[src/rtl/cpu_sequencer.sv]
// Multi-cycle control unit: owns PC and IR and steps the datapath through
// fetch, decode, execute and memory phases with a req/ready memory handshake.
module cpu_sequencer (
   input  logic        i_clk,
   input  logic        i_rstn,
   input  logic        i_run,
   input  logic [31:0] i_mem_rdata,
   input  logic        i_mem_ready,
   input  logic        i_nflag,
   input  logic        i_zflag,
   output logic        o_mem_req,
   output logic        o_mem_we,
   output logic [3:0]  o_sel_a,
   output logic [3:0]  o_sel_b,
   output logic [3:0]  o_dr,
   output logic        o_rw,
   output logic [4:0]  o_fs,
   output logic        o_mb,
   output logic [31:0] o_mb_data,
   output logic [7:0]  o_pc,
   output logic        o_mm,
   output logic        o_md,
   output logic        o_halted,
   output logic        o_illegal
);

   localparam int unsigned PC_W   = 8;
   localparam int unsigned IR_W   = 32;
   localparam int unsigned IMM_W  = 11;

   localparam logic [3:0] OPC_NOP     = 4'd0;
   localparam logic [3:0] OPC_ALU_REG = 4'd1;
   localparam logic [3:0] OPC_ALU_IMM = 4'd2;
   localparam logic [3:0] OPC_LD      = 4'd3;
   localparam logic [3:0] OPC_ST      = 4'd4;
   localparam logic [3:0] OPC_BRZ     = 4'd5;
   localparam logic [3:0] OPC_BRN     = 4'd6;
   localparam logic [3:0] OPC_JMP     = 4'd7;
   localparam logic [3:0] OPC_HALT    = 4'd8;

   typedef enum logic [2:0] {
      S_IDLE   = 3'd0,
      S_FETCH  = 3'd1,
      S_DECODE = 3'd2,
      S_EXEC   = 3'd3,
      S_MEM    = 3'd4,
      S_HALT   = 3'd5
   } state_t;

   state_t            state, state_nxt;
   logic [PC_W-1:0]   pc, pc_nxt;
   logic [IR_W-1:0]   ir, ir_nxt;
   logic [3:0]        opc;
   logic [PC_W-1:0]   imm8;

   assign opc       = ir[31:28];
   assign imm8      = ir[7:0];
   assign o_fs      = ir[27:23];
   assign o_dr      = ir[22:19];
   assign o_sel_a   = ir[18:15];
   assign o_sel_b   = ir[14:11];
   assign o_mb_data = {(IR_W-IMM_W)'(0), ir[IMM_W-1:0]};
   assign o_pc      = pc;

   // State, PC and IR registers
   always_ff @(posedge i_clk or negedge i_rstn) begin
      if (!i_rstn) begin
         state <= S_IDLE;
         pc    <= '0;
         ir    <= '0;
      end else begin
         state <= state_nxt;
         pc    <= pc_nxt;
         ir    <= ir_nxt;
      end
   end

   // Next state, PC/IR updates and combinational strobes
   always_comb begin
      state_nxt = state;
      pc_nxt    = pc;
      ir_nxt    = ir;
      o_mem_req = 1'b0;
      o_mem_we  = 1'b0;
      o_rw      = 1'b0;
      o_mb      = 1'b0;
      o_mm      = 1'b0;
      o_md      = 1'b0;
      o_halted  = 1'b0;
      o_illegal = 1'b0;

      case (state)
         S_IDLE: begin
            if (i_run) state_nxt = S_FETCH;
         end
         S_FETCH: begin
            o_mem_req = 1'b1;
            o_mm      = 1'b1;
            if (i_mem_ready) begin
               ir_nxt    = i_mem_rdata;
               pc_nxt    = pc + PC_W'(1);
               state_nxt = S_DECODE;
            end
         end
         S_DECODE: begin
            state_nxt = S_EXEC;
         end
         S_EXEC: begin
            state_nxt = S_FETCH;
            case (opc)
               OPC_NOP: ;
               OPC_ALU_REG: o_rw = 1'b1;
               OPC_ALU_IMM: begin
                  o_mb = 1'b1;
                  o_rw = 1'b1;
               end
               OPC_LD, OPC_ST: state_nxt = S_MEM;
               // Modulo-256 add of imm8 equals adding its sign extension
               OPC_BRZ: if (i_zflag) pc_nxt = pc + imm8;
               OPC_BRN: if (i_nflag) pc_nxt = pc + imm8;
               OPC_JMP: pc_nxt = imm8;
               OPC_HALT: state_nxt = S_HALT;
               default: o_illegal = 1'b1;
            endcase
         end
         S_MEM: begin
            o_mem_req = 1'b1;
            if (opc == OPC_LD) begin
               o_md = 1'b1;
               o_rw = i_mem_ready;
            end else begin
               o_mem_we = 1'b1;
            end
            if (i_mem_ready) state_nxt = S_FETCH;
         end
         S_HALT: begin
            o_halted = 1'b1;
         end
         default: state_nxt = S_IDLE;
      endcase
   end

endmodule

[config.mk]
export PLATFORM = ihp-sg13g2
export DESIGN_NAME = cpu_sequencer
export DESIGN_NICKNAME = d
export VERILOG_FILES = /design/src/rtl/cpu_sequencer.sv
export SDC_FILE = /design/constraint.sdc
export NUM_CORES = 1
export LEC_CHECK = 0
export ABC_AREA = 1
export BUFFER_PORTS_ARGS = -buffer_cell sg13g2_buf_2
export CAP_MARGIN = 20
export CORE_MARGIN = 20
export CORE_UTILIZATION = 52
export CTS_BUF_LIST = sg13g2_buf_8
export CTS_CLUSTER_SIZE = 5
export DETAILED_ROUTE_END_ITERATION = 8
export PLACE_DENSITY = 0.81
export SETUP_SLACK_MARGIN = 0.05
export SLEW_MARGIN = 40
export SYNTH_ARGS = -nofsm -noshare
export SYNTH_HDL_FRONTEND = slang
export SYNTH_SLANG_ARGS = --single-unit
[constraint.sdc]
create_clock -name i_clk -period 1.5 [get_ports i_clk]
set_input_delay 0.3 -clock i_clk [delete_from_list [all_inputs] [get_ports i_clk]]
set_output_delay 0.3 -clock i_clk [all_outputs]
set_load 0.1 [all_outputs]
==> results.md, run 1 <==
* Largest net degree at the start of global routing at 9
* Area occupied by registers at approximately 2100 um2
* Share of the synthesized area in the top cell type at 0.476
* Synth top area cells: dfrbpq_1, mux2_1, buf_1
* Most numerous cell in the Yosys netlist: buf_1
* Seq/Total Area, Yosys at 0.476
* Slew margin rel. at 0.900
* Tightest Pin Transition at around 0.25 ns
* CP max stage cell: dfrbpq_2
* Area growth syn-to-layout at 22.9%
* Root buffer cell: buf_8
* Routed WL at 9240 um
* Pins Over Slew Limit at 0
* Area of the multi-input gates at between 1500 and 2000 um2
* Leading area contributor after synthesis: dfrbpq_1
* Ports at about 100
* Tap Count at 0
* Total gr overflow at 0
* Tcrit/Tclk final at 0.891
* Placement Setup Slack at 0.127 ns
* DRT Pass-1 Iters at 4
* Avg Synthesized Cell Area at 15.1 um2
* Top post-synthesis cells by count: buf_1, dfrbpq_1, inv_1
* N_diodes at 0
* Cells after Synth at roughly 300
* CTS buffer count at 9
* Final setup viols at 0
* Die Wd at ~130 um
* Worst path required time at between 1.5 and 2 ns
* Clock transition at path regs at roughly 0.030 ns
* Fmax at around 0.75 GHz
* Nature of the critical path endpoint: flip-flop
* Slowest stage delay, CP at 0.20 ns
* #FFs+latches synth at between 40 and 50
* Post-DRT Antenna Nets at 0
* Max-cap viol count at 0
* Min-Delay Path Class: primary input to flip-flop
* Main synth FF type: dfrbpq_1
* Placer congestion estimate at between 0.5 and 0.6
* H-Tree Depth at 3
* Max Root-Sink Buffers at 2
* Wirelength per Cell at ~24 um
* PwrDens at 446 nW/um2
* HPWL Detailed at around 7700 um
* First-pass GRT wire length at 13700 um
* Cell area after layout at about 5400 um2
* Metal4 WL at between 100 and 150 um
* Initial Utilization at 0.555
* CTS tree: done
* Status: completed
* Core area at 7970 um2
* Share of layout cells above drive strength 1 at 0.343
* DR vias at 2040
* Metal2 wire length at around 5000 um
* Worst skew pair latency at 0.17 ns
* DP Area at 5090 um2
* Worst vdd ir at about 3.6 mV
* Clock Sink Count at 43
* Final net count at about 420
* Setup TNS at 0 ns
* Layout Skew at ~0.0041 ns
* Min Tclk post-route at between 1 and 1.5 ns
* Cell variety after synth at 27
* CP most frequent cell: nand2_2
* RSZ-0062 raised after global routing: yes
* CP startpoint kind: flip-flop
* Fin. Hold Viols at 0
* Leakage at 194 nW
* Num rows at 23
* Die ar. at approximately 17000 um2
* GRT Overall Usage at 0.0723
* Post-DR vias/cell at roughly 5.3
* DRT iter0 DRCs at approximately 70
* Cell Chain, Critical Path: nand2_2 -> inv_2 -> a21oi_2 -> nand2_2 -> nand3_1 -> nand2_2 -> nand2_2 -> nand2_2 -> nand2_2 -> nand2_2 -> nand2_2 -> nand2_1 -> nand2_1 -> nand2_2 -> nand2_2 -> nand2_2 -> nand3_1 -> nand2_1 -> nand2_1
* Final Power at around 2.4 mW
* Yosys warns at 1
* Antenna violations before repair at 0
* Worst Path Arrival at approximately 1.4 ns
* Critical Path Fanout Max at 5
* Number of buffers added on ports at roughly 80
* Worst setup margin at 0.163 ns
* Number of fill cells at between 300 and 400
* Detail Route Metal3 WL at between 4000 and 5000 um
* Max-fanout violation count at 0
* DRC Markers at 0
* Die Y at 132 um
* Post-cts hold buffer count at 0
* Critical path type: flip-flop to flip-flop
* Number of global-route vias before repair at around 2100
* Mapped cell area at roughly 4400 um2
[cells in the final DEF, fill, tap and decap left out, drive strengths merged]
cell type,instances
dfrbpq,43
a221oi,3
nor4,1
buf,115
nand2,36
nand3b,2
nor2b,2
inv,42
nand3,6
and2,1
xnor2,4
a21o,1
nor2,29
mux2,25
xor2,4
a21oi,20
a22oi,7
o21ai,10
nand2b,2
nor3,8
tielo,21
[per-layer routing]
layer   vias to the layer above  global-route usage  share of wire
Metal1                     1092                   -              -
Metal5                        -                   0              0
Metal2                      922               0.181           0.54
Metal4                        0                   0          0.011
Metal3                       26               0.116           0.45
[logic make-up (layout without fill, tap and decap cells)]
logic type | count (synthesis) | after routing | share of synthesized area
flops | 43 | 43 | 0.476
compound gates | 41 | 41 | 0.0926
other cells | 1 | 21 | 0.00164
simple gates | 87 | 87 | 0.166
mux | 25 | 25 | 0.103
buf+inv | 89 | 157 | 0.135
xor+xnor | 8 | 8 | 0.0262
[final cells by class]
| cell class | instances | share of cell area |
|---|---|---|
| multi-input combinational | 161 | 0.322 |
| inverter | 35 | 0.0397 |
| sequential | 43 | 0.390 |
| timing repair buffer | 106 | 0.174 |
| tie | 21 | 0.0280 |
| clock inverter | 7 | 0.00701 |
| clock buffer | 9 | 0.0390 |
[worst paths after layout]
path | cells past startpoint | startpoint | slack (ns) | endpoint
min reg2reg | 2 | ir[1] | 0.31 | ir[1]
min | 3 | i_mem_rdata[1] | 0.30 | ir[1]
min in group asynchronous | 1 | i_rstn | 0.33 | ir[14]
max reg2reg | 19 | o_pc[0] | 0.16 | o_pc[7]
max | 19 | o_pc[0] | 0.16 | o_pc[7]
max in group asynchronous | 3 | i_rstn | 0.73 | ir[6]
[stage by stage]
stage          instances  utilization  hold WS [ns]
2_1_floorplan        314            -         0.293
3_3_place_gp         357        0.639         0.308
3_5_place_dp         357        0.639         0.311
4_1_cts              373        0.672         0.295
5_1_grt              382        0.682         0.292
6_report             382        0.682         0.304
[report_power, final]
part	switching, mW	internal [mW]
Sequential	0	1.50
Combinational	0.127	0.0285
Clock	0.315	0.455
[state kept, by name, indices dropped and copies added, names as in the netlist]
signal	cells
state	3
ir	32
o_pc	8
[worst max-delay path, delay by kind of cell (launching register included)]
family / cells / cell delay [ns]
simple gates: 17 / 0.90
flops: 1 / 0.20
compound gates: 1 / 0.07
buf+inv: 1 / 0.04
[what timing repair did]
| item | CTS | global route |
|---|---|---|
| endpoints found under the setup margin | 2 | 5 |
| setup buffers | 0 | 9 |
| pin swaps | 0 | 3 |
| resized for setup | 2 | 6 |
(Power assumes the default switching activity.)
==> run 2, diff against run 1 <==
ABC_AREA = 0   (was 1)
CORE_UTILIZATION = 53   (was 52)
==> run 2 against run 1 <==
  * Critical path depth down 13
  * Flip-flop and latch count unchanged
  * Sequential power up 82%
  * Maximum frequency down 1.7%
  * Global-route usage up 0.83 points
  * Setup slack worse by 0.023 ns
  * Synthesized cell count up 6.8%
==> results.md, run 2 <==
* Status: completed (unchanged)
* Psw at 3.66 mW (was 0.442 mW)
* Total internal power at 3.99 mW (was 1.98 mW)
* Initial Utilization at 0.559 (was 0.555)
* Total gr overflow at 0 (unchanged)
* Post-Place Cells at 384 (was 357)
* Routed WL at 10400 um (was 9240 um)
* HPWL Detailed at 8450 um (was 7660 um)
* Ports at 103 (unchanged)
* Final std cells w/o fill at 403 (was 382)
* Comb pwr share at 0.545 (was 0.064)
* Fmax at 0.736 GHz (was 0.748 GHz)
* CP startpoint kind: flip-flop (unchanged)
* Placer congestion estimate at 0.540 (was 0.557)
* CTS tree: done (unchanged)
* Final Power at 7.64 mW (was 2.42 mW)
* Max-fanout violation count at 0 (unchanged)
* Clock transition at path regs at 0.03 ns (about the same)
* Pins Over Slew Limit at 0 (unchanged)
* Number of buffers added on ports at 81 (unchanged)
* Yosys warns at 1 (unchanged)
* Worst vdd ir at 11.9 mV (was 3.58 mV)
* Clock Power Share at 0.097 (was 0.318)
* Most common cell after layout, fill and taps aside: buf_2 (unchanged)
* Most frequent cells in the layout: buf_2, dfrbpq_1, buf_1, mux2_1, o21ai_1 (was buf_2, inv_1, dfrbpq_1, nor2_1, mux2_1)
* Slew margin rel. at 0.901 (was 0.900)
* Critical path type: flip-flop to output pin (was flip-flop to flip-flop)
* Tap Count at 0 (unchanged)
* Cell variety after synth at 30 (was 27)
* Layout Skew at 0.00330 ns (was 0.00406 ns)
* Avg Synthesized Cell Area at 15.3 um2 (was 15.1 um2)
* N_diodes at 0 (unchanged)
* Number of fill cells at 440 (was 395)
* Min-Delay Path Class: primary input to flip-flop (unchanged)
* Max reg flops at 32 (unchanged)
* Crit path launch: ir[28] (was o_pc[0])
* Wirelength per Cell at 25.8 um (was 24.2 um)
* H-Tree Depth at 3 (unchanged)
* Num rows at 24 (was 23)
* DRT Pass-1 Iters at 4 (unchanged)
* RSZ-0062 raised after global routing: no (was yes)
* Antenna violations before repair at 0 (unchanged)
* Post-DRT Antenna Nets at 0 (unchanged)
* Tcrit/Tclk final at 0.906 (was 0.891)
* #FFs+latches synth at 43 (unchanged)
* CTS buffer count at 9 (unchanged)
* Max Root-Sink Buffers at 2 (unchanged)
* Root buffer cell: buf_8 (unchanged)
* Synth top area cells: dfrbpq_1, mux2_1, buf_1 (unchanged)
* Leading area contributor after synthesis: dfrbpq_1 (unchanged)
* GRT Overall Usage at 0.0805 (was 0.0723)
* DRT iter0 DRCs at 101 (was 71)
* Core area at 8580 um2 (was 7970 um2)
* Tightest Pin Transition at 0.248 ns (was 0.251 ns)
* Leakage at 209 nW (was 194 nW)
* Max-cap viol count at 0 (unchanged)
* PwrDens at 1330 nW/um2 (was 446 nW/um2)
* RR Startpoint: ir[1] (was o_pc[0])
* First-pass GRT wire length at 15900 um (was 13700 um)
* Top post-synthesis cells by count: buf_1, dfrbpq_1, mux2_1, o21ai_1, a21oi_1 (was buf_1, dfrbpq_1, inv_1)
* Mapped cell area at 4790 um2 (was 4430 um2)
* Seq/Total Area, Yosys at 0.439 (was 0.476)
* Area growth syn-to-layout at 20.1% (was 22.9%)
* Nature of the critical path endpoint: output pin (was flip-flop)
* Largest Register: ir (unchanged)
* Final net count at 438 (was 415)
* Share of layout cells above drive strength 1 at 0.270 (was 0.343)
* Most numerous cell in the Yosys netlist: buf_1 (unchanged)
* DR vias at 2272 (was 2040)
* Min Tclk post-route at 1.36 ns (was 1.34 ns)
* Worst path required time at 1.20 ns (was 1.56 ns)
* Post-cts hold buffer count at 0 (unchanged)
* Hold path start: i_mem_rdata[31] (was i_mem_rdata[1])
* Setup TNS at 0 ns (unchanged)
* Critical Path Fanout Max at 7 (was 5)
* Worst skew pair latency at 0.17 ns (about the same)
* Number of global-route vias before repair at 2341 (was 2099)
* Final setup viols at 0 (unchanged)
* Share of the synthesized area in the top cell type at 0.439 (was 0.476)
* Switching share of power at 0.478 (was 0.182)
* Die Wd at 135 um (was 132 um)
* Die ar. at 18300 um2 (was 17500 um2)
* Clock Sink Count at 43 (unchanged)
* DRC Markers at 0 (unchanged)
* Worst Path Arrival at 1.06 ns (was 1.39 ns)
* Sequential power share at 0.357 (was 0.618)
* Fin. Hold Viols at 0 (unchanged)
* Die Y at 135 um (was 132 um)
* Post-DR vias/cell at 5.64 (was 5.34)
* Main synth FF type: dfrbpq_1 (unchanged)
* Largest net degree at the start of global routing at 9 (unchanged)
* Cells after Synth at 314 (was 294)
## run 2: worst max-delay path, cell delays in order, from the launching register on
cell and delay, ns:
dfrbpq_2 0.23, nand2_1 0.10, nor3_2 0.12, inv_1 0.06, nor3_2 0.09, a21o_2 0.13, buf_4 0.16
## run 2: power groups by stage
stage,Sequential [mW],Combinational (mW),Clock [mW]
2_1_floorplan,2.93,3.21,0
3_3_place_gp,2.71,4.06,0
3_5_place_dp,2.72,4.13,0
4_1_cts,2.72,4.15,0.758
5_1_grt,2.80,4.41,0.799
6_report,2.73,4.17,0.743
## run 2: repair_timing
action	4_1_cts	5_1_grt
setup endpoints to repair	2	34
pin swaps	1	2
setup buffers	3	2
resized for setup	2	9
## run 2: worst paths after layout
check / to / slack, ns / cells after the start
worst min-delay path: ir[31] / 0.28 / 3
worst max-delay path: o_rw / 0.14 / 6
min in group asynchronous: o_pc[4] / 0.36 / 1
max in group asynchronous: ir[13] / 0.69 / 3
worst max register to register: o_pc[7] / 0.15 / 6
worst min register to register: ir[24] / 0.32 / 1
## run 2: cell type report
class | instances | area [um2] | area share
Tie cell | 21 | 152 | 0.0265
Clock buffer | 9 | 212 | 0.0369
Timing Repair Buffer | 119 | 1020 | 0.177
Sequential cell | 43 | 2120 | 0.368
Inverter | 15 | 81.6 | 0.0142
Multi-Input combinational cell | 191 | 2150 | 0.373
Clock inverter | 5 | 27.2 | 0.00473
## run 2: kinds of logic after synthesis
group	Yosys count	share of synthesized area
and+or+nand+nor	83	0.150
buffers and inverters	79	0.121
AOI/OAI and AO/OA	69	0.147
DFF	43	0.439
muxes	29	0.110
xor gates and xnor gates	10	0.0303
other	1	0.00151
## run 2: per-stage QoR
step	util	worst slack, ns	instance area [um2]	hold slack (ns)
after global placement	0.634	0.123	5440	0.307
after CTS	0.666	0.0627	5710	0.279
after floorplan	-	-0.281	4960	0.297
after detailed placement	0.634	0.0871	5440	0.311
final	0.671	0.140	5760	0.285
after global routing	0.671	0.0517	5760	0.288
## run 2: per-layer routing
metal	GRT usage	routed length (um)	part of all wire	up-vias
Metal3	0.125	4560	0.44	47
Metal1	-	-	-	1216
Metal4	0.000787	209	0.020	0
Metal5	0	0	0	-
Metal2	0.207	5640	0.54	1009
==> run 3, diff against run 2 <==
CORE_MARGIN = unset   (was 20)
CTS_BUF_LIST = sg13g2_buf_4 sg13g2_buf_8   (was sg13g2_buf_8)
==> run 3 against run 2 <==
  * Design area shrank 0.25%
  * Critical endpoint unchanged
  * First-iteration DRC count grew 7.9%
  * Combinational power grew 1%
  * Total power shrank 2.7%
==> results.md, run 3 (synthesis results as in run 2) <==
* Number of buffers added on ports at 81 (unchanged)
* PwrDens at 1290 nW/um2 (was 1330 nW/um2)
* N_diodes at 0 (unchanged)
* Number of fill cells at 431 (was 440)
* DRT iter0 DRCs at 109 (was 101)
* Largest net degree at the start of global routing at 9 (unchanged)
* Reg2Reg Setup Slack at 0.13 ns (was 0.15 ns)
* Max-cap viol count at 0 (unchanged)
* Critical path type: flip-flop to output pin (unchanged)
* Core area at 8580 um2 (unchanged)
* First-pass GRT wire length at 15300 um (was 15900 um)
* Die Wd at 130 um (was 135 um)
* Post-DR vias/cell at 5.64 (about the same)
* Worst Path Arrival at 1.11 ns (was 1.06 ns)
* Min Tclk post-route at 1.41 ns (was 1.36 ns)
* Max-fanout violation count at 0 (unchanged)
* Metal4 WL at 136 um (was 209 um)
* Max Root-Sink Buffers at 2 (unchanged)
* HPWL Detailed at 7910 um (was 8450 um)
* Tap Count at 0 (unchanged)
* Die ar. at 16900 um2 (was 18300 um2)
* Fin. Hold Viols at 0 (unchanged)
* Cell area after layout at 5740 um2 (was 5760 um2)
* Num rows at 24 (unchanged)
* Layout Skew at 0.00486 ns (was 0.00330 ns)
* Routed WL at 10100 um (was 10400 um)
* Post-DRT Antenna Nets at 0 (unchanged)
* Leakage at 211 nW (was 209 nW)
* Largest Register: ir (unchanged)
* Final core occ at 0.670 (was 0.671)
* Final std cells w/o fill at 408 (was 403)
* Metal2 wire length at 5590 um (was 5640 um)
* Worst path required time at 1.20 ns (about the same)
* Status: completed (unchanged)
* Slew margin rel. at 0.901 (about the same)
* Placer congestion estimate at 0.566 (was 0.540)
* Total gr overflow at 0 (unchanged)
* Initial Utilization at 0.559 (unchanged)
* Detail Route Metal3 WL at 4360 um (was 4560 um)
* DRT Pass-1 Iters at 4 (unchanged)
* Most common cell after layout, fill and taps aside: buf_2 (unchanged)
* DRC Markers at 0 (unchanged)
* RSZ-0062 raised after global routing: yes (was no)
* Antenna violations before repair at 0 (unchanged)
* Root buffer cell: buf_4 (was buf_8)
* Post-cts hold buffer count at 0 (unchanged)
* Final setup viols at 0 (unchanged)
* Tightest Pin Transition at 0.249 ns (was 0.248 ns)
* CTS tree: done (unchanged)
* H-Tree Depth at 3 (unchanged)
* DR vias at 2303 (was 2272)
* Ports at 103 (unchanged)
* CTS buffer count at 9 (unchanged)
* Post-Place Cells at 382 (was 384)
* Nature of the critical path endpoint: output pin (unchanged)
* Max reg flops at 32 (unchanged)
* GRT Overall Usage at 0.0792 (was 0.0805)
* Worst vdd ir at 10.2 mV (was 11.9 mV)
* Area growth syn-to-layout at 19.8% (was 20.1%)
* Share of layout cells above drive strength 1 at 0.282 (was 0.270)
* CP startpoint kind: flip-flop (unchanged)
* Area of the multi-input gates at 2130 um2 (was 2150 um2)
* Area occupied by registers at 2120 um2 (about the same)
* Worst skew pair latency at 0.23 ns (was 0.17 ns)
* Pins Over Slew Limit at 0 (unchanged)
* DP Area at 5440 um2 (about the same)
* Fmax at 0.709 GHz (was 0.736 GHz)
* Final net count at 443 (was 438)
* Die Y at 130 um (was 135 um)
* Tcrit/Tclk final at 0.940 (was 0.906)
* Min-Delay Path Class: primary input to flip-flop (unchanged)
* Number of global-route vias before repair at 2347 (was 2341)
* Most frequent cells in the layout: buf_2, dfrbpq_1, buf_1, mux2_1, o21ai_1 (unchanged)
* Clock transition at path regs at 0.05 ns (was 0.03 ns)
* Wirelength per Cell at 24.7 um (was 25.8 um)
* Clock Sink Count at 43 (unchanged)
* Critical Path Fanout Max at 7 (unchanged)
## run 3: where the power goes
group          total (mW)  internal [mW]  switching, mW
Sequential           2.72           2.35          0.365
Combinational        4.23           1.22           3.01
Clock               0.492          0.231          0.262
Total                7.43           3.80           3.63
## run 3: final cells by class
class	count	area share
Clock buffer	9	0.0227
Clock inverter	5	0.00474
Inverter	15	0.0142
Multi-Input combinational cell	191	0.371
Sequential cell	43	0.369
Tie cell	21	0.0265
Timing Repair Buffer	124	0.191
## run 3: worst paths after layout
| check | startpoint | end | cells after the start |
|---|---|---|---|
| worst max register to register | ir[1] | o_pc[6] | 7 |
| max in group asynchronous | i_rstn | ir[2] | 3 |
| worst min-delay path | i_mem_rdata[31] | ir[31] | 3 |
| worst min register to register | state[2] | state[1] | 1 |
| worst max-delay path | ir[28] | o_rw | 6 |
| min in group asynchronous | i_rstn | state[2] | 1 |
## run 3: metal layers
metal | part of all wire | global-route usage
Metal2 | 0.55 | 0.210
Metal3 | 0.43 | 0.119
Metal4 | 0.013 | 0
Metal5 | 0 | 0
## run 3: repair_timing
item / CTS / global route
endpoints found under the setup margin: 3 / 9
setup buffers: 0 / 12
pin swaps: 0 / 5
resized for setup: 7 / 8
## run 3: per-stage QoR
step / setup TNS [ns] / hold WS, ns / setup WS [ns] / total power, mW
5_1_grt: 0 / 0.220 / 0.0133 / 7.79
6_report: 0 / 0.229 / 0.0898 / 7.43
4_1_cts: 0 / 0.217 / 0.0460 / 7.36
3_5_place_dp: 0 / 0.309 / 0.139 / 6.84
2_1_floorplan: -0.455 / 0.297 / -0.281 / 6.14
3_3_place_gp: 0 / 0.308 / 0.158 / 6.76
## run 3: worst max-delay path: stages, from the launching register on
cell and delay (ns):
dfrbpq_2 0.24, nand2_1 0.10, nor3_2 0.14, inv_1 0.07, nor3_2 0.09, a21o_2 0.14, buf_8 0.10
